This design was run with a modified .lib file in place of the original IHP SG13G2 PDK's. Gate delays, capacitances and power were changed (see the excerpt below), so these are not the results of the original IHP SG13G2. The PDK's .lef, .gds and wire RC files are unchanged.

==> config.mk <==
export PLATFORM = ihp-sg13g2
export DESIGN_NAME = lt100_prefetch
export DESIGN_NICKNAME = d
export VERILOG_FILES = /design/src/rtl/lt100_pkg.sv /design/src/rtl/lt100_pf_fifo.sv /design/src/rtl/lt100_prefetch.sv
export SDC_FILE = /design/constraint.sdc
export NUM_CORES = 1
export LEC_CHECK = 0
export ABC_AREA = 1
export BUFFER_PORTS_ARGS = -buffer_cell sg13g2_buf_2
export CAP_MARGIN = 10
export CORE_ASPECT_RATIO = 0.5
export CORE_MARGIN = 30
export CORE_UTILIZATION = 58
export CTS_CLUSTER_DIAMETER = 40
export DETAILED_ROUTE_END_ITERATION = 7
export GPL_ROUTABILITY_DRIVEN = 0
export LIB_FILES = /design/modified/sg13g2_stdcell_typ_1p20V_25C.lib
export PLACE_DENSITY = 0.81
export SYNTH_ARGS = -nofsm -noshare
export SYNTH_HDL_FRONTEND = slang
export SYNTH_SLANG_ARGS = --single-unit
==> constraint.sdc <==
create_clock -name clk -period 3.8 [get_ports clk]
set_clock_uncertainty 0.1 [all_clocks]
set_input_delay 0 -clock clk [delete_from_list [all_inputs] [get_ports clk]]
set_output_delay 0 -clock clk [all_outputs]
set_load 0.005 [all_outputs]
==> src/rtl/lt100_pkg.sv <==
// Shared types for the lt100 prefetch buffer: FSM states, FIFO entry layout and bus constants.
package lt100_pkg;

  typedef enum logic [1:0] {
    ST_IDLE    = 2'd0,
    ST_PF_WAIT = 2'd1,
    ST_D_WAIT  = 2'd2,
    ST_GAP     = 2'd3
  } pf_state_e;

  localparam logic [3:0] BE_WORD = 4'b1111;

  typedef struct packed {
    logic [29:0] addr;
    logic [31:0] data;
    logic        err;
  } pf_entry_t;

endpackage

==> src/rtl/lt100_pf_fifo.sv <==
// Prefetch FIFO: synchronous push/pop with flush, head peek, full and empty flags.
module lt100_pf_fifo
  import lt100_pkg::*;
#(
  parameter int DEPTH = 4
) (
  input  logic      clk,
  input  logic      rst_n,
  input  logic      i_flush,
  input  logic      i_push,
  input  pf_entry_t i_push_data,
  input  logic      i_pop,
  output pf_entry_t o_head,
  output logic      o_full,
  output logic      o_empty
);
  localparam int PW = $clog2(DEPTH);
  localparam logic [PW:0] PTR_ONE = (PW + 1)'(1);

  pf_entry_t   r_mem [DEPTH];
  logic [PW:0] r_wr_ptr;
  logic [PW:0] r_rd_ptr;
  logic        w_do_push;
  logic        w_do_pop;

  assign o_empty   = (r_wr_ptr == r_rd_ptr);
  assign o_full    = (r_wr_ptr[PW] != r_rd_ptr[PW]) &&
                     (r_wr_ptr[PW-1:0] == r_rd_ptr[PW-1:0]);
  assign o_head    = r_mem[r_rd_ptr[PW-1:0]];
  assign w_do_pop  = i_pop && !o_empty && !i_flush;
  // A pop frees the slot the push lands in, so push-on-full is legal when paired with a pop.
  assign w_do_push = i_push && !i_flush && (!o_full || w_do_pop);

  // NOTE: sequential state uses non-blocking assignments so every register samples pre-edge values.
  always_ff @(posedge clk or negedge rst_n) begin
    if (!rst_n) begin
      r_wr_ptr <= '0;
      r_rd_ptr <= '0;
    end else if (i_flush) begin
      r_wr_ptr <= '0;
      r_rd_ptr <= '0;
    end else begin
      if (w_do_push) r_wr_ptr <= r_wr_ptr + PTR_ONE;
      if (w_do_pop)  r_rd_ptr <= r_rd_ptr + PTR_ONE;
    end
  end

  // NOTE: the storage array has no reset; the pointers alone define which entries are valid.
  always_ff @(posedge clk) begin
    if (w_do_push) r_mem[r_wr_ptr[PW-1:0]] <= i_push_data;
  end

endmodule

==> src/rtl/lt100_prefetch.sv <==
// Instruction prefetch buffer and bus arbiter for lt100. Optional LT100_PF_STORE_FLUSH_EN:
// granted stores flush the prefetch FIFO to keep self-modifying code coherent.
module lt100_prefetch
  import lt100_pkg::*;
#(
  parameter int DEPTH = 4
) (
  input  logic        clk,
  input  logic        rst_n,
  input  logic        if_en,
  input  logic [31:0] if_addr,
  output logic        if_ready,
  output logic [31:0] if_data,
  output logic        if_err,
  input  logic        d_en,
  input  logic        d_wr_en,
  input  logic [31:0] d_addr,
  input  logic [31:0] d_wdata,
  input  logic [3:0]  d_be,
  output logic        d_ready,
  output logic [31:0] d_rdata,
  output logic        d_err,
  output logic        bus_enable,
  output logic        bus_wr_en,
  output logic [31:0] bus_addr,
  output logic [31:0] bus_i_data,
  output logic [3:0]  bus_be,
  input  logic        bus_ready,
  input  logic [31:0] bus_o_data,
  input  logic        bus_err
);
  pf_state_e   r_state, w_state_nxt;
  logic [29:0] r_pf_addr, w_pf_addr_nxt;
  logic        r_drop, w_drop_nxt;
  logic        r_err_halt, w_err_halt_nxt;
  logic        r_if_ready, r_if_err, r_d_ready, r_d_err;
  logic [31:0] r_if_data, r_d_rdata;
  logic        r_bus_enable, r_bus_wr_en;
  logic [31:0] r_bus_addr, r_bus_i_data;
  logic [3:0]  r_bus_be;
  pf_entry_t   w_head, w_push_data;
  logic        w_full, w_empty, w_push, w_flush, w_store_flush;
  logic        w_if_req, w_d_req, w_head_match, w_waiting, w_hit, w_miss;
  logic        w_issue_pf, w_issue_d;
  logic [1:0]  w_unused_if_lo;

  assign w_unused_if_lo = if_addr[1:0];

  // The core drops *_en one cycle late, so requests are masked while the ready pulse is out.
  assign w_if_req     = if_en && !r_if_ready;
  assign w_d_req      = d_en && !r_d_ready;
  assign w_head_match = !w_empty && (w_head.addr == if_addr[31:2]);
  // An empty FIFO already aimed at the requested word is a pending miss, not a new one.
  assign w_waiting    = w_empty && !r_err_halt && (r_pf_addr == if_addr[31:2]);
  assign w_hit        = w_if_req && w_head_match;
  assign w_miss       = w_if_req && !w_head_match && !w_waiting;

`ifdef LT100_PF_STORE_FLUSH_EN
  assign w_store_flush = (r_state == ST_IDLE) && w_d_req && d_wr_en;
`else
  assign w_store_flush = 1'b0;
`endif
  assign w_flush     = w_miss || w_store_flush;
  assign w_push_data = '{addr: r_pf_addr, data: bus_o_data, err: bus_err};

  lt100_pf_fifo #(.DEPTH(DEPTH)) u_fifo (
    .clk         (clk),
    .rst_n       (rst_n),
    .i_flush     (w_flush),
    .i_push      (w_push),
    .i_push_data (w_push_data),
    .i_pop       (w_hit),
    .o_head      (w_head),
    .o_full      (w_full),
    .o_empty     (w_empty)
  );

  // NOTE: every signal written here gets a default first, so no path can infer a latch.
  always_comb begin
    w_state_nxt    = r_state;
    w_pf_addr_nxt  = r_pf_addr;
    w_drop_nxt     = r_drop;
    w_err_halt_nxt = r_err_halt;
    w_push         = 1'b0;
    w_issue_pf     = 1'b0;
    w_issue_d      = 1'b0;
    case (r_state)
      ST_IDLE: begin
        if (w_d_req) begin
          w_issue_d   = 1'b1;
          w_state_nxt = ST_D_WAIT;
        end else if (!w_full && !r_err_halt && !w_flush) begin
          w_issue_pf  = 1'b1;
          w_state_nxt = ST_PF_WAIT;
        end
      end
      ST_PF_WAIT: begin
        if (bus_ready) begin
          w_state_nxt = ST_GAP;
          w_drop_nxt  = 1'b0;
          if (!r_drop && !w_flush) begin
            w_push        = 1'b1;
            w_pf_addr_nxt = r_pf_addr + 30'd1;
            if (bus_err) w_err_halt_nxt = 1'b1;
          end
        end
      end
      ST_D_WAIT: if (bus_ready) w_state_nxt = ST_GAP;
      ST_GAP:    w_state_nxt = ST_IDLE;
      default:   w_state_nxt = ST_IDLE;
    endcase
    if (w_miss) begin
      w_pf_addr_nxt  = if_addr[31:2];
      w_err_halt_nxt = 1'b0;
      if (r_state == ST_PF_WAIT && !bus_ready) w_drop_nxt = 1'b1;
    end else if (w_store_flush) begin
      w_err_halt_nxt = 1'b0;
      // Restart from the oldest word the core has not yet consumed.
      if (!w_empty) w_pf_addr_nxt = w_hit ? w_head.addr + 30'd1 : w_head.addr;
    end
  end

  always_ff @(posedge clk or negedge rst_n) begin
    if (!rst_n) begin
      r_state      <= ST_IDLE;
      r_pf_addr    <= '0;
      r_drop       <= 1'b0;
      r_err_halt   <= 1'b0;
      r_if_ready   <= 1'b0;
      r_if_data    <= '0;
      r_if_err     <= 1'b0;
      r_d_ready    <= 1'b0;
      r_d_rdata    <= '0;
      r_d_err      <= 1'b0;
      r_bus_enable <= 1'b0;
      r_bus_wr_en  <= 1'b0;
      r_bus_addr   <= '0;
      r_bus_i_data <= '0;
      r_bus_be     <= '0;
    end else begin
      r_state    <= w_state_nxt;
      r_pf_addr  <= w_pf_addr_nxt;
      r_drop     <= w_drop_nxt;
      r_err_halt <= w_err_halt_nxt;
      r_if_ready <= w_hit;
      if (w_hit) begin
        r_if_data <= w_head.data;
        r_if_err  <= w_head.err;
      end
      r_d_ready <= (r_state == ST_D_WAIT) && bus_ready;
      if ((r_state == ST_D_WAIT) && bus_ready) begin
        r_d_rdata <= bus_o_data;
        r_d_err   <= bus_err;
      end
      if (w_issue_d) begin
        r_bus_enable <= 1'b1;
        r_bus_wr_en  <= d_wr_en;
        r_bus_addr   <= d_addr;
        r_bus_i_data <= d_wdata;
        r_bus_be     <= d_be;
      end else if (w_issue_pf) begin
        r_bus_enable <= 1'b1;
        r_bus_wr_en  <= 1'b0;
        r_bus_addr   <= {r_pf_addr, 2'b00};
        r_bus_i_data <= '0;
        r_bus_be     <= BE_WORD;
      end else if (bus_ready && (r_state == ST_PF_WAIT || r_state == ST_D_WAIT)) begin
        r_bus_enable <= 1'b0;
      end
    end
  end

  assign if_ready   = r_if_ready;
  assign if_data    = r_if_data;
  assign if_err     = r_if_err;
  assign d_ready    = r_d_ready;
  assign d_rdata    = r_d_rdata;
  assign d_err      = r_d_err;
  assign bus_enable = r_bus_enable;
  assign bus_wr_en  = r_bus_wr_en;
  assign bus_addr   = r_bus_addr;
  assign bus_i_data = r_bus_i_data;
  assign bus_be     = r_bus_be;

endmodule

==> ihp-sg13g2_excerpts/config.mk <==
# Some lines of ihp-sg13g2/config.mk
# A value set with ?= is a default, which the design's own settings replace.
export DONT_USE_CELLS += \
sg13g2_lgcp_1 \
sg13g2_sighold \
sg13g2_slgcp_1 \
sg13g2_dfrbp_2
export IO_PLACER_V ?= Metal2
export IO_PLACER_H ?= Metal3
export CORE_MARGIN ?= 17.5
export PLACE_DENSITY ?= 0.65
export MIN_ROUTING_LAYER    ?= Metal2
export MAX_ROUTING_LAYER    ?= Metal5
==> ihp-sg13g2_excerpts/tech.lef <==
# Some lines of ihp-sg13g2/lef/sg13g2_tech.lef
LAYER Metal2
  TYPE ROUTING ;
  DIRECTION VERTICAL ;
  PITCH 0.48 ;
  WIDTH 0.20 ;
END Metal2
LAYER Metal3
  TYPE ROUTING ;
  DIRECTION HORIZONTAL ;
  PITCH 0.42 ;
  WIDTH 0.20 ;
END Metal3
LAYER Metal4
  TYPE ROUTING ;
  DIRECTION VERTICAL ;
  PITCH 0.48 ;
  WIDTH 0.20 ;
END Metal4
LAYER Metal5
  TYPE ROUTING ;
  DIRECTION HORIZONTAL ;
  PITCH 0.42 ;
  WIDTH 0.20 ;
END Metal5
# Some lines of ihp-sg13g2/lef/sg13g2_stdcell.lef
SITE CoreSite
  CLASS CORE ;
  SIZE 0.48 BY 3.78 ;
END CoreSite
==> ihp-sg13g2_excerpts/setRC.tcl <==
# Some lines of ihp-sg13g2/setRC.tcl
# Resistance in kohm and capacitance in pF, per um of wire. Final timing uses extracted values instead.
set_layer_rc -layer Metal2 -resistance 2.53519E-03 -capacitance 1.69121E-04
set_layer_rc -layer Metal3 -resistance 1.54329E-03 -capacitance 1.82832E-04
set_layer_rc -layer Metal4 -resistance 6.31424E-04 -capacitance 1.66454E-04
set_layer_rc -layer Metal5 -resistance 6.84051E-04 -capacitance 8.57431E-05
set_wire_rc -signal -resistance 2.07259E-03 -capacitance 1.73072E-04
set_wire_rc -clock -resistance 2.48603E-03 -capacitance 1.44812E-04
==> ihp-sg13g2_excerpts/modified/cells.lib <==
/* Modified .lib (not the original IHP SG13G2 values) */
/* Excerpt of the modified library that the flow read. It holds, for a selection of cell families,
   the type with the most instances after synthesis (run 1). Some cells of the worst setup path
   after synthesis (run 1) are included. Delay tables are given for some arcs of that path, cut to
   the rows and columns near its slews and loads. Where several tables fit an arc's edges, the
   slowest sets its delay; tables that set no delay on this path are left out. The other tables are
   samples, cut to their first index points. Other cells, attributes and tables are omitted. */
/* /design/modified/sg13g2_stdcell_typ_1p20V_25C.lib (modified) */
library (sg13g2_stdcell_typ_1p20V_25C) {
  delay_model : table_lookup;
  capacitive_load_unit (1,pf);
  leakage_power_unit : "1pW";
  time_unit : "1ns";
  voltage_unit : "1V";
  nom_voltage : 1.2;
  power_lut_template (POWER_7x7ds1) {
    variable_1 : input_transition_time;
    variable_2 : total_output_net_capacitance;
  }
  lu_table_template (TIMING_DELAY_7x7ds1) {
    variable_1 : input_net_transition;
    variable_2 : total_output_net_capacitance;
  }
  power_lut_template (passive_POWER_7x1ds1) {
    variable_1 : input_transition_time;
  }
  cell (sg13g2_a21oi_1) {
    area : 9.072;
    cell_leakage_power : 38.9222;
    pin (Y) {
      direction : "output";
      function : "!((A1*A2)+B1)";
    }
    pin (A1) {
      direction : "input";
      capacitance : 0.00319476;
    }
    pin (A2) {
      direction : "input";
      capacitance : 0.00323246;
    }
    pin (B1) {
      direction : "input";
      capacitance : 0.00305099;
    }
  }
  cell (sg13g2_a22oi_1) {
    area : 10.8486;
    pin (Y) {
      direction : "output";
      function : "!((A1*A2)+(B1*B2))";
      timing () {
        related_pin : "B2";
        timing_sense : negative_unate;
        timing_type : combinational;
        when : "(A1 * !A2)";
        cell_fall (TIMING_DELAY_7x7ds1) {
          index_1 ("0.0186, 0.0966");
          index_2 ("0.001, 0.0234, 0.039");
          values ( \
            "0.0505199, 0.187622, 0.281104", \
            "0.0873814, 0.248812, 0.343304" \
          );
        }
      }
    }
    pin (A1) {
      direction : "input";
      capacitance : 0.00328983;
    }
    pin (A2) {
      direction : "input";
      capacitance : 0.00328143;
    }
    pin (B1) {
      direction : "input";
      capacitance : 0.00322014;
    }
    pin (B2) {
      direction : "input";
      capacitance : 0.00319631;
    }
  }
  cell (sg13g2_and2_1) {
    area : 9.072;
    cell_leakage_power : 63.3006;
    pin (X) {
      direction : "output";
      function : "(A*B)";
      timing () {
        related_pin : "A";
        timing_sense : positive_unate;
        timing_type : combinational;
        cell_rise (TIMING_DELAY_7x7ds1) {
          index_1 ("0.0186, 0.0966, 0.174");
          index_2 ("0.001, 0.0234, 0.039");
          values ( \
            "0.0994462, 0.202623, 0.268178", \
            "0.147731, 0.252368, 0.317808", \
            "0.179416, 0.285293, 0.351072" \
          );
        }
      }
    }
    pin (A) {
      direction : "input";
      capacitance : 0.00305107;
    }
    pin (B) {
      direction : "input";
      capacitance : 0.00304334;
    }
  }
  cell (sg13g2_buf_4) {
    area : 14.5152;
    pin (X) {
      direction : "output";
      function : "A";
      timing () {
        related_pin : "A";
        timing_sense : positive_unate;
        timing_type : combinational;
        cell_fall (TIMING_DELAY_7x7ds1) {
          index_1 ("0.0186, 0.0966");
          index_2 ("0.001, 0.0936");
          values ( \
            "0.098038, 0.198834", \
            "0.156757, 0.259136" \
          );
        }
      }
    }
    pin (A) {
      direction : "input";
      capacitance : 0.00373917;
    }
  }
  cell (sg13g2_buf_8) {
    area : 23.5872;
    cell_leakage_power : 450.249;
    pin (X) {
      direction : "output";
      function : "A";
      internal_power () {
        related_pin : "A";
        rise_power (POWER_7x7ds1) {
          index_1 ("0.0186, 0.0966, 0.174");
          index_2 ("0.001, 0.1872, 0.312");
          values ( \
            "0.0409657, 0.0456509, 0.0458878", \
            "0.0401587, 0.0434007, 0.0445217", \
            "0.040663, 0.0427221, 0.0429781" \
          );
        }
      }
    }
    pin (A) {
      direction : "input";
      capacitance : 0.00865144;
    }
  }
  cell (sg13g2_dfrbpq_1) {
    area : 48.9888;
    cell_leakage_power : 316.52;
    pin (Q) {
      direction : "output";
      function : "IQ";
      timing () {
        related_pin : "CLK";
        timing_sense : non_unate;
        timing_type : rising_edge;
        cell_rise (TIMING_DELAY_7x7ds1) {
          index_1 ("0.0186, 0.0966, 0.174");
          index_2 ("0.001, 0.0234, 0.039");
          values ( \
            "0.27042, 0.383292, 0.458229", \
            "0.335418, 0.449284, 0.524422", \
            "0.379825, 0.493482, 0.568601" \
          );
        }
      }
    }
    pin (CLK) {
      direction : "input";
      capacitance : 0.00282507;
      internal_power () {
        rise_power (passive_POWER_7x1ds1) {
          index_1 ("0.0186, 0.0966");
          values ( \
            "0.0170121, 0.0164172" \
          );
        }
      }
    }
    pin (D) {
      direction : "input";
      capacitance : 0.00144801;
    }
    pin (RESET_B) {
      direction : "input";
      capacitance : 0.00518839;
    }
    ff (IQ,IQN) {
      clear : "RESET_B'";
      clocked_on : "CLK";
      next_state : "D";
    }
  }
  cell (sg13g2_inv_1) {
    area : 5.4432;
    cell_leakage_power : 31.5016;
    pin (Y) {
      direction : "output";
      function : "!(A)";
    }
    pin (A) {
      direction : "input";
      capacitance : 0.00344094;
    }
  }
  cell (sg13g2_inv_8) {
    area : 18.144;
    pin (Y) {
      direction : "output";
      function : "!(A)";
      timing () {
        related_pin : "A";
        timing_sense : negative_unate;
        timing_type : combinational;
        cell_fall (TIMING_DELAY_7x7ds1) {
          index_1 ("0.0186, 0.0966");
          index_2 ("0.001, 0.1872");
          values ( \
            "0.0229494, 0.104133", \
            "0.0447621, 0.169756" \
          );
        }
      }
    }
    pin (A) {
      direction : "input";
      capacitance : 0.0269408;
    }
  }
  cell (sg13g2_mux2_1) {
    area : 18.144;
    cell_leakage_power : 189.681;
    pin (X) {
      direction : "output";
      function : "(!S*A0)+(S*A1)";
      timing () {
        related_pin : "A0";
        timing_sense : positive_unate;
        timing_type : combinational;
        cell_rise (TIMING_DELAY_7x7ds1) {
          index_1 ("0.0186, 0.0966, 0.174");
          index_2 ("0.001, 0.0234");
          values ( \
            "0.105757, 0.200291", \
            "0.153296, 0.248276", \
            "0.185647, 0.281822" \
          );
        }
      }
    }
    pin (A0) {
      direction : "input";
      capacitance : 0.00261372;
    }
    pin (A1) {
      direction : "input";
      capacitance : 0.00271153;
    }
    pin (S) {
      direction : "input";
      capacitance : 0.00474729;
    }
  }
  cell (sg13g2_nand2_1) {
    area : 7.2576;
    cell_leakage_power : 51.1847;
    pin (Y) {
      direction : "output";
      function : "!(A*B)";
      timing () {
        related_pin : "A";
        timing_sense : negative_unate;
        timing_type : combinational;
        cell_rise (TIMING_DELAY_7x7ds1) {
          index_1 ("0.0186, 0.0966, 0.174");
          index_2 ("0.001, 0.0234");
          values ( \
            "0.0220365, 0.0842545", \
            "0.0423944, 0.125628", \
            "0.0525539, 0.158409" \
          );
        }
      }
      internal_power () {
        related_pin : "B";
        rise_power (POWER_7x7ds1) {
          index_1 ("0.0186, 0.0966");
          index_2 ("0.001, 0.0234, 0.039");
          values ( \
            "0.00220587, 0.00237271, 0.0023448", \
            "0.00203336, 0.00221878, 0.00222465" \
          );
        }
      }
    }
    pin (A) {
      direction : "input";
      capacitance : 0.00245304;
    }
    pin (B) {
      direction : "input";
      capacitance : 0.0025314;
    }
  }
  cell (sg13g2_nor2_1) {
    area : 7.2576;
    cell_leakage_power : 54.7295;
    pin (Y) {
      direction : "output";
      function : "!(A+B)";
      timing () {
        related_pin : "A";
        timing_sense : negative_unate;
        timing_type : combinational;
        cell_rise (TIMING_DELAY_7x7ds1) {
          index_1 ("0.0186, 0.0966");
          index_2 ("0.001, 0.0234");
          values ( \
            "0.0457232, 0.18848", \
            "0.0715156, 0.222404" \
          );
        }
      }
    }
    pin (A) {
      direction : "input";
      capacitance : 0.0026758;
    }
    pin (B) {
      direction : "input";
      capacitance : 0.00256877;
    }
  }
  cell (sg13g2_o21ai_1) {
    area : 9.072;
    cell_leakage_power : 60.7872;
    pin (Y) {
      direction : "output";
      function : "!((A1+A2)*B1)";
      timing () {
        related_pin : "B1";
        timing_sense : negative_unate;
        timing_type : combinational;
        when : "(!A1 * A2)";
        cell_rise (TIMING_DELAY_7x7ds1) {
          index_1 ("0.0186, 0.0966, 0.174");
          index_2 ("0.001, 0.0234");
          values ( \
            "0.0332884, 0.131906", \
            "0.0634898, 0.187015", \
            "0.0793906, 0.232982" \
          );
        }
      }
    }
    pin (A1) {
      direction : "input";
      capacitance : 0.00337155;
    }
    pin (A2) {
      direction : "input";
      capacitance : 0.0033406;
    }
    pin (B1) {
      direction : "input";
      capacitance : 0.00320963;
    }
  }
  cell (sg13g2_tiehi) {
    area : 7.2576;
    cell_leakage_power : 34.259;
    pin (L_HI) {
      direction : "output";
      function : "1";
    }
  }
  cell (sg13g2_xnor2_1) {
    area : 14.5152;
    cell_leakage_power : 149.971;
    pin (Y) {
      direction : "output";
      function : "!(A^B)";
      timing () {
        related_pin : "B";
        timing_sense : positive_unate;
        timing_type : combinational;
        when : "A";
        cell_rise (TIMING_DELAY_7x7ds1) {
          index_1 ("0.0966, 0.174");
          index_2 ("0.001, 0.0234");
          values ( \
            "0.147487, 0.247933", \
            "0.178868, 0.280629" \
          );
        }
      }
    }
    pin (A) {
      direction : "input";
      capacitance : 0.00556557;
    }
    pin (B) {
      direction : "input";
      capacitance : 0.00503743;
    }
  }
}
The following results are with the modified .lib, not the original.
# Cells and area after synthesis (run 1), for the excerpt's cell types
# synth_cell_usage
cell	count	area_um2
nand2_1	746	5414.2
dfrbpq_1	430	21065.2
inv_1	152	827.4
nor2_1	146	1059.6
o21ai_1	145	1315.4
a21oi_1	89	807.4
buf_8	88	2075.7
mux2_1	35	635.0
a22oi_1	30	325.5
buf_4	27	391.9
xnor2_1	27	391.9
inv_8	2	36.3
and2_1	2	18.1
tiehi	1	7.3
other types (20)	526	5167.4
total	2446	39538.3

# Cell delays on the worst setup path before layout (run 1)
# No wires, ideal clock.
# synth_path_start
path_type	reg2reg
launch_clock_arrival_ns	0.0000
# synth_arcs
cell	pins	edge_in_out	in_slew_ns	fanout	load_pF	cell_delay_ns	out_arrival_ns
dfrbpq_1	CLK -> Q	rise -> rise	0.0000	1	0.0175	0.3379	0.3379
buf_16	A -> X	rise -> rise	0.1393	9	0.0600	0.1870	0.5250
inv_8	A -> Y	rise -> fall	0.0536	6	0.0235	0.0449	0.5699
nor2_1	B -> Y	fall -> rise	0.0304	1	0.0175	0.1503	0.7202
buf_16	A -> X	rise -> rise	0.1759	9	0.0547	0.2034	0.9236
buf_8	A -> X	rise -> rise	0.0544	10	0.0327	0.1345	1.0582
a22oi_1	B2 -> Y	rise -> fall	0.0490	1	0.0031	0.0787	1.1369
o21ai_1	B1 -> Y	fall -> rise	0.0732	1	0.0051	0.0754	1.2123
xnor2_1	B -> Y	rise -> rise	0.1150	1	0.0026	0.1623	1.3747
nand4_1	B -> Y	rise -> fall	0.1002	1	0.0027	0.1086	1.4833
nor2_1	A -> Y	fall -> rise	0.0752	1	0.0026	0.0753	1.5586
nand2_1	B -> Y	rise -> fall	0.0561	1	0.0027	0.0528	1.6113
nor2_1	A -> Y	fall -> rise	0.0340	2	0.0100	0.1086	1.7199
nor2b_2	A -> Y	rise -> fall	0.1147	1	0.0085	0.0613	1.7812
buf_8	A -> X	fall -> fall	0.0416	8	0.0411	0.1385	1.9197
nor2_2	B -> Y	fall -> rise	0.0495	1	0.0039	0.0531	1.9728
buf_4	A -> X	rise -> rise	0.0436	7	0.0300	0.1696	2.1424
nand3_1	A -> Y	rise -> fall	0.0745	1	0.0085	0.1073	2.2497
buf_8	A -> X	fall -> fall	0.0977	9	0.0766	0.2004	2.4501
buf_8	A -> X	fall -> fall	0.0719	10	0.0404	0.1609	2.6110
buf_4	A -> X	fall -> fall	0.0505	10	0.0242	0.1475	2.7585
nand2_1	A -> Y	fall -> rise	0.0537	1	0.0026	0.0364	2.7949
nand2_1	B -> Y	rise -> fall	0.0292	1	0.0015	0.0391	2.8340
# synth_capture
arrival_time_ns	2.8340
required_time_ns	3.4946
slack_ns	0.6606

The following results are with the modified .lib, not the original.
==> results of run 1 <==
-- layer usage --
layer / wire length [um] / share of wire (%) / vias up / GRT usage, %
Metal5: 58 / 0.060 / - / 0
Metal4: 7150 / 7.3 / 16 / 0.967
Metal3: 40100 / 41 / 915 / 17.5
Metal2: 50100 / 51 / 8985 / 30.3
Metal1: - / - / 9531 / -
-- critical path: cells and delay by family, from the launching register on --
family          cells  cell delay, ps
simple gates        8             980
buf+inv             7            1450
compound gates      2             390
flops               1             430
-- cell families after synthesis --
group                  after synthesis  share of synthesized area (%)
AND/OR/NAND/NOR                   1270                           25.3
flip-flops                         430                           53.3
buffers and inverters              366                           10.7
AO/OA/AOI/OAI                      309                           7.84
XOR/XNOR                            35                           1.28
multiplexers                        35                           1.61
other                                1                         0.0184
-- where the power goes --
group	switching (W)	internal [W]
Clock	0.00160	0.00360
Sequential	0.000511	0.0121
Combinational	0.00156	0.00164
-- worst min-delay path by stage --
stage | start | endpoint | slack [ps] | cells after the start
3_5_place_dp | d_wdata[4] | bus_i_data[4]$_DFFE_PN0P_ | 150 | 3
3_3_place_gp | d_addr[0] | bus_addr[0]$_DFFE_PN0P_ | 140 | 3
4_1_cts | if_en | u_fifo.r_rd_ptr[2]$_DFFE_PN0P_ | 50 | 7
2_1_floorplan | d_addr[0] | bus_addr[0]$_DFFE_PN0P_ | 40 | 2
5_1_grt | if_en | u_fifo.r_wr_ptr[2]$_DFFE_PN0P_ | 100 | 7
6_report | if_en | u_fifo.r_rd_ptr[2]$_DFFE_PN0P_ | 110 | 7
-- cell type report --
type,instances,share of cell area (%)
flip-flops and latches,430,42.3
tie cells,252,3.67
inverters,160,1.84
repair buffers,707,15.5
clock inverters,15,0.255
multi-input cells,1649,28.7
clock buffers,94,7.76
-- placed cells by master (no fill, tap or decap), types with 27 or more instances in the layout --
cell type	n
buf_16	82
nor2_1	144
nand2b_1	231
xnor2_1	27
mux2_1	35
dfrbpq_1	428
buf_1	199
buf_8	40
dlygate4sd3_1	137
inv_1	152
a21oi_1	89
tiehi	252
nand2_1	745
nand3_1	49
nor3_1	31
a221oi_1	44
o21ai_1	145
buf_2	320
a22oi_1	30
-- state kept, by name (all words and copies together) (netlist names), 2 cells and up --
signal and count:
bus_addr 32, bus_be 4, bus_i_data 32, d_rdata 32, if_data 32, r_pf_addr 30
r_state 2, u_fifo.r_mem 252, u_fifo.r_rd_ptr 3, u_fifo.r_wr_ptr 3
-- metrics by stage --
step | utilization, % | instances | TNS [ps]
4_1_cts | 74.3 | 3302 | 0
3_3_place_gp | 64.9 | 3053 | 0
3_5_place_dp | 64.9 | 3056 | -4400
5_1_grt | 74.5 | 3307 | -11.5
6_report | 74.5 | 3307 | 0
2_1_floorplan | - | 2697 | 0
-- repair_timing --
action | in CTS | in global routing
gates cloned | 0 | 0
hold endpoints to repair | 270 | 0
gates resized for setup | 11 | 16
pin swaps | 0 | 6
hold buffers | 137 | 0
setup buffers | 0 | 6
setup endpoints to repair | 161 | 230
==> flow_summary.yaml, run 1 <==
drt:
  drt_iter0_drc: 1605
  dr_total_vias: 19447
  drc_errors: 0
  viasPerCell: 5.88
  avgRoutedWirePerCell_um: 29.5
  ant_nets: 0
  totalWireLength_um: 97400
  first_pass_iters: 5
clocking:
  cts.sinks: 430
  cts_tree: "done"
  root_buffer: "buf_16"
  htreeDepth: 4
  cts.path.max_buffers: 3
  clkTransAtPathRegs_ps: 40
  cts_made_buffers: 79
  clock_latency_ps: 550
floorplan:
  core_area_sq_um: 66900
  dieWidth_um: 429
  die_area_sq_um: 105000
  taps: 0
  initial_core_util_pct: 59.1
  boundaryPins: 277
  die_h_um: 245
  rows: 48
yosys:
  yosysWarnings: 1
  synth_area_leaders: "dfrbpq_1 (53%), nand2_1 (14%), nand2b_1 (5.3%)"
  synth_area_per_cell_sq_um: 16.2
  ys_seq_elements: 430
  netlist.area_leader.share_pct: 53.3
  synth.distinct_cells: 34
  synth_top_flop_cell: "dfrbpq_1"
  syn-cell-area_sq_um: 39500
  synth_largest_area_cell: "dfrbpq_1"
  synth_cells: 2446
  yosys.cell_count.top_type: "nand2_1"
  ys_top_cells_by_count: "nand2_1 (746), dfrbpq_1 (430), nand2b_1 (231), inv_1 (152), nor2_1 (146)"
  seq_area_frac_synth_pct: 53.3
critical_path:
  reg2reg_depth: 17
  crit_path_end: "if_data[26]$_DFFE_PN0P_"
  crit_required_ps: 3950
  cp_cell_sequence: "buf_1, nor2_2, buf_2, buf_2, a221oi_1, nand2_1, nand3_1, nor4_2, nand3_1, nor2_2, nand2_2, buf_1, inv_1, buf_8, buf_8, nor2_1, a21oi_1"
  setup.worst_path.class: "reg -> reg"
  r2r-end: "if_data[26]$_DFFE_PN0P_"
  r2r_setup_slack_ps: 160
  regToRegStartpoint: "u_fifo.r_rd_ptr[0]$_DFFE_PN0P_"
  critPathLaunchType: "register"
  cp_slowest_cell: "dfrbpq_2"
  arrival_ps: 3800
  worstPathMaxFanout: 8
  startpoint: "u_fifo.r_rd_ptr[0]$_DFFE_PN0P_"
  slowest_delay_ps: 430
  critPathCaptureType: "register"
sta:
  hold_slack_ps: 106
  slew_headroom_pct: 79.5
  slew_viol_final: 0
  worstMarginPinSlew_ps: 515
  final.min_clock_period_ps: 3640
  fin_ws_ps: 157
  finalSetupViolCount: 0
  fmax_ghz: 0.274
  hold_viol: 0
  fin_crit_sh_pct: 95.9
  fanout_violations: 1
global_route:
  grt-ovfl-total: 0
  antenna_found_initial: 1
  grt_max_degree: 17
  grt_pass1_wl_um: 144000
  track_usage_pct: 11.8
  grt_pass1_vias: 19223
final_layout:
  nets: 3418
  regArea_sq_um: 21100
  num_antenna_cells: 0
  drive_gt1_share_pct: 15.3
  final_area_sq_um: 49800
  multiInputGateArea_sq_um: 14300
  nFillCells: 2705
  syn_to_final_growth_pct: 26.0
pwr:
  ir_drop_mv: 15.0
  power_density_nw_per_um2: 422
  power_w: 0.0210
  leakagePower_nw: 907
placed_design:
  dp_hpwl_um: 68000
  portBuffers: 274
  dpl_cell_area_sq_um: 43400
  place_ws_ps: -241
status:
  violations: "max-fanout violations"
  status: "finished, violations left"
min_path:
  hold_class: "in -> reg"
flow_run:
  max-cap-violations: 0
No activity file was read; power rests on OpenSTA's default activity.
==> run 2: changes to the inputs <==
--- a/config.mk
+++ b/config.mk
@@ -10,12 +10,12 @@
 export CAP_MARGIN = 10
 export CORE_ASPECT_RATIO = 0.5
 export CORE_MARGIN = 30
-export CORE_UTILIZATION = 58
+export CORE_UTILIZATION = 45
 export CTS_CLUSTER_DIAMETER = 40
 export DETAILED_ROUTE_END_ITERATION = 7
 export GPL_ROUTABILITY_DRIVEN = 0
 export LIB_FILES = /design/modified/sg13g2_stdcell_typ_1p20V_25C.lib
-export PLACE_DENSITY = 0.81
+export PLACE_DENSITY = 0.65
 export SYNTH_ARGS = -nofsm -noshare
 export SYNTH_HDL_FRONTEND = slang
 export SYNTH_SLANG_ARGS = --single-unit
The following results are with the modified .lib, not the original.
==> run 2 against run 1 <==
- count of clock-buffer cells in the layout grew 29
- sequential power is essentially flat
- largest cell class unchanged
- critical path depth grew 2
- worst setup slack gained 84 ps
- non-clock buffer count grew 5
- combinational power is essentially flat
- the run still ends with max-fanout violations unresolved
- register-to-register slack gained 80 ps
- clock power grew 20%
- final cell count grew 1.1%
- routed wire length shrank 4.3%
- largest power group unchanged
- first-iteration DRC count shrank 37%
==> flow_summary.yaml, run 2 (synthesis gave the netlist of run 1 again) <==
status:
  status: "finished, violations left"
  violations: "max-fanout violations"
final_layout:
  nFillCells: 4527
  syn_to_final_growth_pct: 29.2
  largest_reg_flops: 252
  drive_gt1_share_pct: 17.0
  finish.utilization_pct: 58.7
  final_common_cell: "nand2_1"
  instances_no_fill: 3343
  layout_common_cells: "nand2_1 (746), dfrbpq_1 (428), buf_2 (337)"
  num_antenna_cells: 0
  nets: 3430
pwr:
  power_density_nw_per_um2: 430
  power_w: 0.0220
  ir_drop_mv: 25.1
  swShare_pct: 16.8
  leakagePower_nw: 1590
  p_int_w: 0.0183
  clkPwrFrac_pct: 28.5
  pwr-share-comb_pct: 14.4
  seq_power_share_pct: 57.1
  p_switching_w: 0.00369
critical_path:
  setup.worst_path.class: "reg -> reg"
  arrival_ps: 3820
  critPathLaunchType: "register"
  crit_required_ps: 4060
  r2r_setup_slack_ps: 240
  worstPathMaxFanout: 8
  critPathCaptureType: "register"
drt:
  viasPerCell: 5.54
  totalWireLength_um: 93200
  ant_nets: 0
  drt_iter0_drc: 1008
  avgRoutedWirePerCell_um: 27.9
  first_pass_iters: 4
  drc_errors: 0
  dr_total_vias: 18519
placed_design:
  portBuffers: 274
  dp_hpwl_um: 70900
  dp_cells: 3061
clocking:
  htreeDepth: 4
  clock_latency_ps: 570
  cts.sinks: 430
  root_buffer: "buf_16"
  clkTransAtPathRegs_ps: 40
  cts.path.max_buffers: 3
  cts_made_buffers: 86
  cts_tree: "done"
sta:
  final.min_clock_period_ps: 3560
  slew_headroom_pct: 74.7
  worstMarginPinSlew_ps: 634
  setup-tns-final_ps: 0
  slew_viol_final: 0
  fanout_violations: 1
  finalSetupViolCount: 0
  hold_viol: 0
  fmax_ghz: 0.281
  fin_crit_sh_pct: 93.7
global_route:
  grt_pass1_wl_um: 138000
  track_usage_pct: 9.12
  antenna_found_initial: 0
  grt_pass1_vias: 18756
  grt_max_degree: 17
  grt-ovfl-total: 0
floorplan:
  initial_core_util_pct: 45.4
  core_area_sq_um: 87000
  dieWidth_um: 479
  die_h_um: 270
  die_area_sq_um: 129000
  boundaryPins: 277
  rows: 55
  taps: 0
min_path:
  hold_class: "in -> async"
flow_run:
  max-cap-violations: 0
[run 2: final timing paths]
kind / start / endpoint / cells after the start
setup reg to reg: u_fifo.r_rd_ptr[0]$_DFFE_PN0P_ / u_fifo.r_mem[2][25]$_DFFE_PP_ / 19
min in group clk: d_wdata[29] / bus_i_data[29]$_DFFE_PN0P_ / 4
setup / recovery: u_fifo.r_rd_ptr[0]$_DFFE_PN0P_ / u_fifo.r_mem[2][25]$_DFFE_PP_ / 19
hold reg to reg: u_fifo.r_mem[0][3]$_DFFE_PP_ / u_fifo.r_mem[0][3]$_DFFE_PP_ / 2
max in group asynchronous: rst_n / bus_i_data[9]$_DFFE_PN0P_ / 4
hold / removal: rst_n / r_pf_addr[22]$_DFFE_PN0P_ / 2
[run 2: what timing repair did]
action	4_1_cts	5_1_grt
cloned	0	0
gates resized for setup	4	27
pin swaps	1	6
endpoints found under the hold margin	274	0
hold buffers	135	0
setup endpoints to repair	100	357
setup buffers	0	7
[run 2: power by group through the flow]
stage,Combinational [W],Clock [W],Sequential [W]
after floorplan,0.00199,0,0.0125
after global placement,0.00297,0,0.0126
after detailed placement,0.00302,0,0.0126
after CTS,0.00314,0.00630,0.0125
after global routing,0.00350,0.00649,0.0126
final,0.00317,0.00627,0.0125
[run 2: metal layers]
| layer | up-vias | part of all wire [%] | wire length (um) | GRT usage, % |
|---|---|---|---|---|
| Metal1 | 9588 | - | - | - |
| Metal2 | 8516 | 53 | 49700 | 22.4 |
| Metal3 | 413 | 43 | 40300 | 14.6 |
| Metal4 | 2 | 3.4 | 3180 | 0.223 |
| Metal5 | - | 0.0032 | 3 | 0 |
[run 2: final cells by class]
type / instances / area, sq um / area share [%]
tie cells: 252 / 1830 / 3.58
multi-input cells: 1649 / 14300 / 27.9
clock inverters: 17 / 156 / 0.306
clock buffers: 123 / 4860 / 9.52
flip-flops and latches: 430 / 21100 / 41.3
inverters: 160 / 920 / 1.80
repair buffers: 712 / 7970 / 15.6
[run 2: critical path, cell delays in order (launching register included)]
cell      delay, ps
dfrbpq_2        430
nand2_2         120
inv_4           120
buf_2           190
a221oi_1        440
xnor2_1         200
nor3_1          140
nand4_1         130
nor2_1           80
nand2_1          60
nor2_2          110
nor2b_2          80
nor2_2          140
nand3_1         140
buf_4           190
buf_2           150
buf_8           140
buf_1           200
nand2b_1        120
nand2_1          30
[run 2: per-stage QoR]
stage | cell area (sq um) | hold slack [ps] | setup slack [ps]
4_1_cts | 50900 | 93.5 | 1.07
2_1_floorplan | 41400 | 39.7 | 661
6_report | 51100 | 103 | 240
5_1_grt | 51100 | 103 | -60.8
3_5_place_dp | 43600 | 144 | -94.8
3_3_place_gp | 43600 | 141 | -4.20
==> run 3: changes to the inputs <==
==> constraint.sdc (replaced) <==
create_clock -name clk -period 3.6 [get_ports clk]
set_clock_uncertainty 0.1 [all_clocks]
set_input_delay 0 -clock clk [delete_from_list [all_inputs] [get_ports clk]]
set_output_delay 0 -clock clk [all_outputs]
set_load 0.005 [all_outputs]
The following results are with the modified .lib, not the original.
==> run 3 against run 2 <==
- the flow still finishes with violations (max-fanout violations)
- via count up 1.0%
- global-route usage about the same
- largest power group unchanged
- count of clock-buffer cells in the layout down 8
- final area up 1.6%
- critical path depth down 1
- flip-flop and latch count unchanged
- core utilization up 0.94 points
- sequential share of layout area down 0.65 points
- combinational power up 6.3%
- worst setup slack worse by 100 ps
- die area unchanged
==> flow_summary.yaml, run 3 (synthesis gave the netlist of run 1 again) <==
status:
  status: "finished, violations left"
  violations: "max-fanout violations"
placed_design:
  dp_hpwl_um: 71700
  place_ws_ps: -695
  portBuffers: 274
  dp_cells: 3080
critical_path:
  setup.worst_path.class: "reg -> reg"
  critPathLaunchType: "register"
  slowest_delay_ps: 430
  critPathCaptureType: "register"
  critPathBufInv: 6
  cp_common_cell: "buf_8"
  reg2reg_depth: 18
  cpLargestDelayFamily: "simple AND/OR/NAND/NOR gates"
  cp.depth: 18
  arrival_ps: 3710
  cp_slowest_cell: "dfrbpq_2"
  worstPathMaxFanout: 6
  cp_cell_sequence: "buf_8, buf_8, xnor2_1, nand2_1, nor2b_2, nand4_1, nor4_2, nand4_1, and2_2, nor2b_2, nor2_2, nand3_1, buf_8, buf_16, buf_16, buf_8, nand2b_1, nand2_1"
  crit_required_ps: 3850
final_layout:
  num_antenna_cells: 0
  largest_reg_flops: 252
  nets: 3453
  final_common_cell: "nand2_1"
  instances_no_fill: 3364
  drive_gt1_share_pct: 17.4
  syn_to_final_growth_pct: 31.2
  finish.utilization_pct: 59.6
  layout_common_cells: "nand2_1 (743), dfrbpq_1 (428), buf_2 (333)"
pwr:
  leakagePower_nw: 1570
  ir_drop_mv: 11.5
  power_w: 0.0231
  power_density_nw_per_um2: 445
sta:
  slew_viol_final: 0
  fmax_ghz: 0.289
  final.min_clock_period_ps: 3460
  fin_ws_ps: 140
  fin_crit_sh_pct: 96.1
  finalSetupViolCount: 0
  rsz0062_at_grt: "true"
  worstMarginPinSlew_ps: 454
  slew_headroom_pct: 81.9
  hold_viol: 0
  setup-tns-final_ps: 0
  fanout_violations: 1
floorplan:
  boundaryPins: 277
  rows: 55
  die_h_um: 270
  core_area_sq_um: 87000
  initial_core_util_pct: 45.4
  die_area_sq_um: 129000
  dieWidth_um: 479
  taps: 0
clocking:
  root_buffer: "buf_16"
  cts.sinks: 430
  clkTransAtPathRegs_ps: 40
  cts.path.max_buffers: 3
  htreeDepth: 4
  cts_tree: "done"
  clock_latency_ps: 560
  cts_made_buffers: 87
drt:
  avgRoutedWirePerCell_um: 27.9
  first_pass_iters: 4
  totalWireLength_um: 93800
  drt_iter0_drc: 1005
  ant_nets: 0
  dr_total_vias: 18704
  viasPerCell: 5.56
  drc_errors: 0
global_route:
  antenna_found_initial: 0
  grt_pass1_wl_um: 138000
  grt-ovfl-total: 0
  track_usage_pct: 9.15
  grt_max_degree: 17
  grt_pass1_vias: 18764
min_path:
  hold_class: "in -> async"
flow_run:
  max-cap-violations: 0
==> run 3: changes by cell type in the layout (fill, tap and decap cells not counted), moves of 2 or more <==
cell | before | now
buf_1 | 174 | 184
buf_16 | 98 | 120
buf_2 | 337 | 333
buf_8 | 60 | 47
inv_2 | 12 | 19
inv_4 | 12 | 10
nand2_1 | 746 | 743
nand2_2 | 3 | 6
nor3_1 | 31 | 28
nor3_2 | 1 | 4
==> run 3: where the power goes <==
part / switching (W) / total [W] / internal, W
registers: 0.000501 / 0.0133 / 0.0128
logic: 0.00154 / 0.00337 / 0.00184
clock network: 0.00182 / 0.00648 / 0.00465
total: 0.00386 / 0.0231 / 0.0192
==> run 3: area by class of cell <==
| type | instances | area, sq um |
|---|---|---|
| sequential | 430 | 21100 |
| timing repair buffer | 734 | 8820 |
| clock buffer | 115 | 4730 |
| clock inverter | 24 | 203 |
| fill | 4419 | 35100 |
| multi-input combinational | 1649 | 14300 |
| inverter | 160 | 925 |
| tie | 252 | 1830 |
==> run 3: final timing paths <==
kind                                                      end  slack (ps)                           start
worst min register to register  u_fifo.r_mem[0][22]$_DFFE_PP_         350   u_fifo.r_mem[0][22]$_DFFE_PP_
worst max-delay path            u_fifo.r_mem[0][62]$_DFFE_PP_         140  u_fifo.r_rd_ptr[0]$_DFFE_PN0P_
worst min-delay path                r_pf_addr[27]$_DFFE_PN0P_          20                           rst_n
min in group clk                       bus_enable$_DFFE_PN0P_          70                            d_en
max in group asynchronous          bus_i_data[17]$_DFFE_PN0P_        2190                           rst_n
worst max register to register  u_fifo.r_mem[0][62]$_DFFE_PP_         140  u_fifo.r_rd_ptr[0]$_DFFE_PN0P_
==> run 3: repair_timing <==
action                     in CTS  in global routing
setup endpoints to repair     111                259
pin swaps                       2                 14
setup buffers                   4                 10
hold buffers                  134                  1
hold endpoints to repair      271                  4
gates resized for setup        16                 64
==> run 3: per-layer routing <==
metal	vias to the layer above	GRT usage [%]	wire, um
Metal2	8537	22.6	49700
Metal3	520	14.5	40200
Metal1	9644	-	-
Metal4	3	0.307	3970
Metal5	-	0	11
==> run 3: metrics by stage <==
step                      cell area, sq um  hold slack (ps)
after global placement               43900              141
after detailed placement             43900              147
after floorplan                      41400             39.7
after CTS                            51100             -411
final                                51900             21.6
after global routing                 51900             23.9
==> run 3: worst register-to-register path: cells and delay by family, from the launching register on <==
kind / cells / stage delay, ps
AND/OR/NAND/NOR: 11 / 1620
buffers and inverters: 6 / 990
flip-flops: 1 / 430
XOR/XNOR: 1 / 130
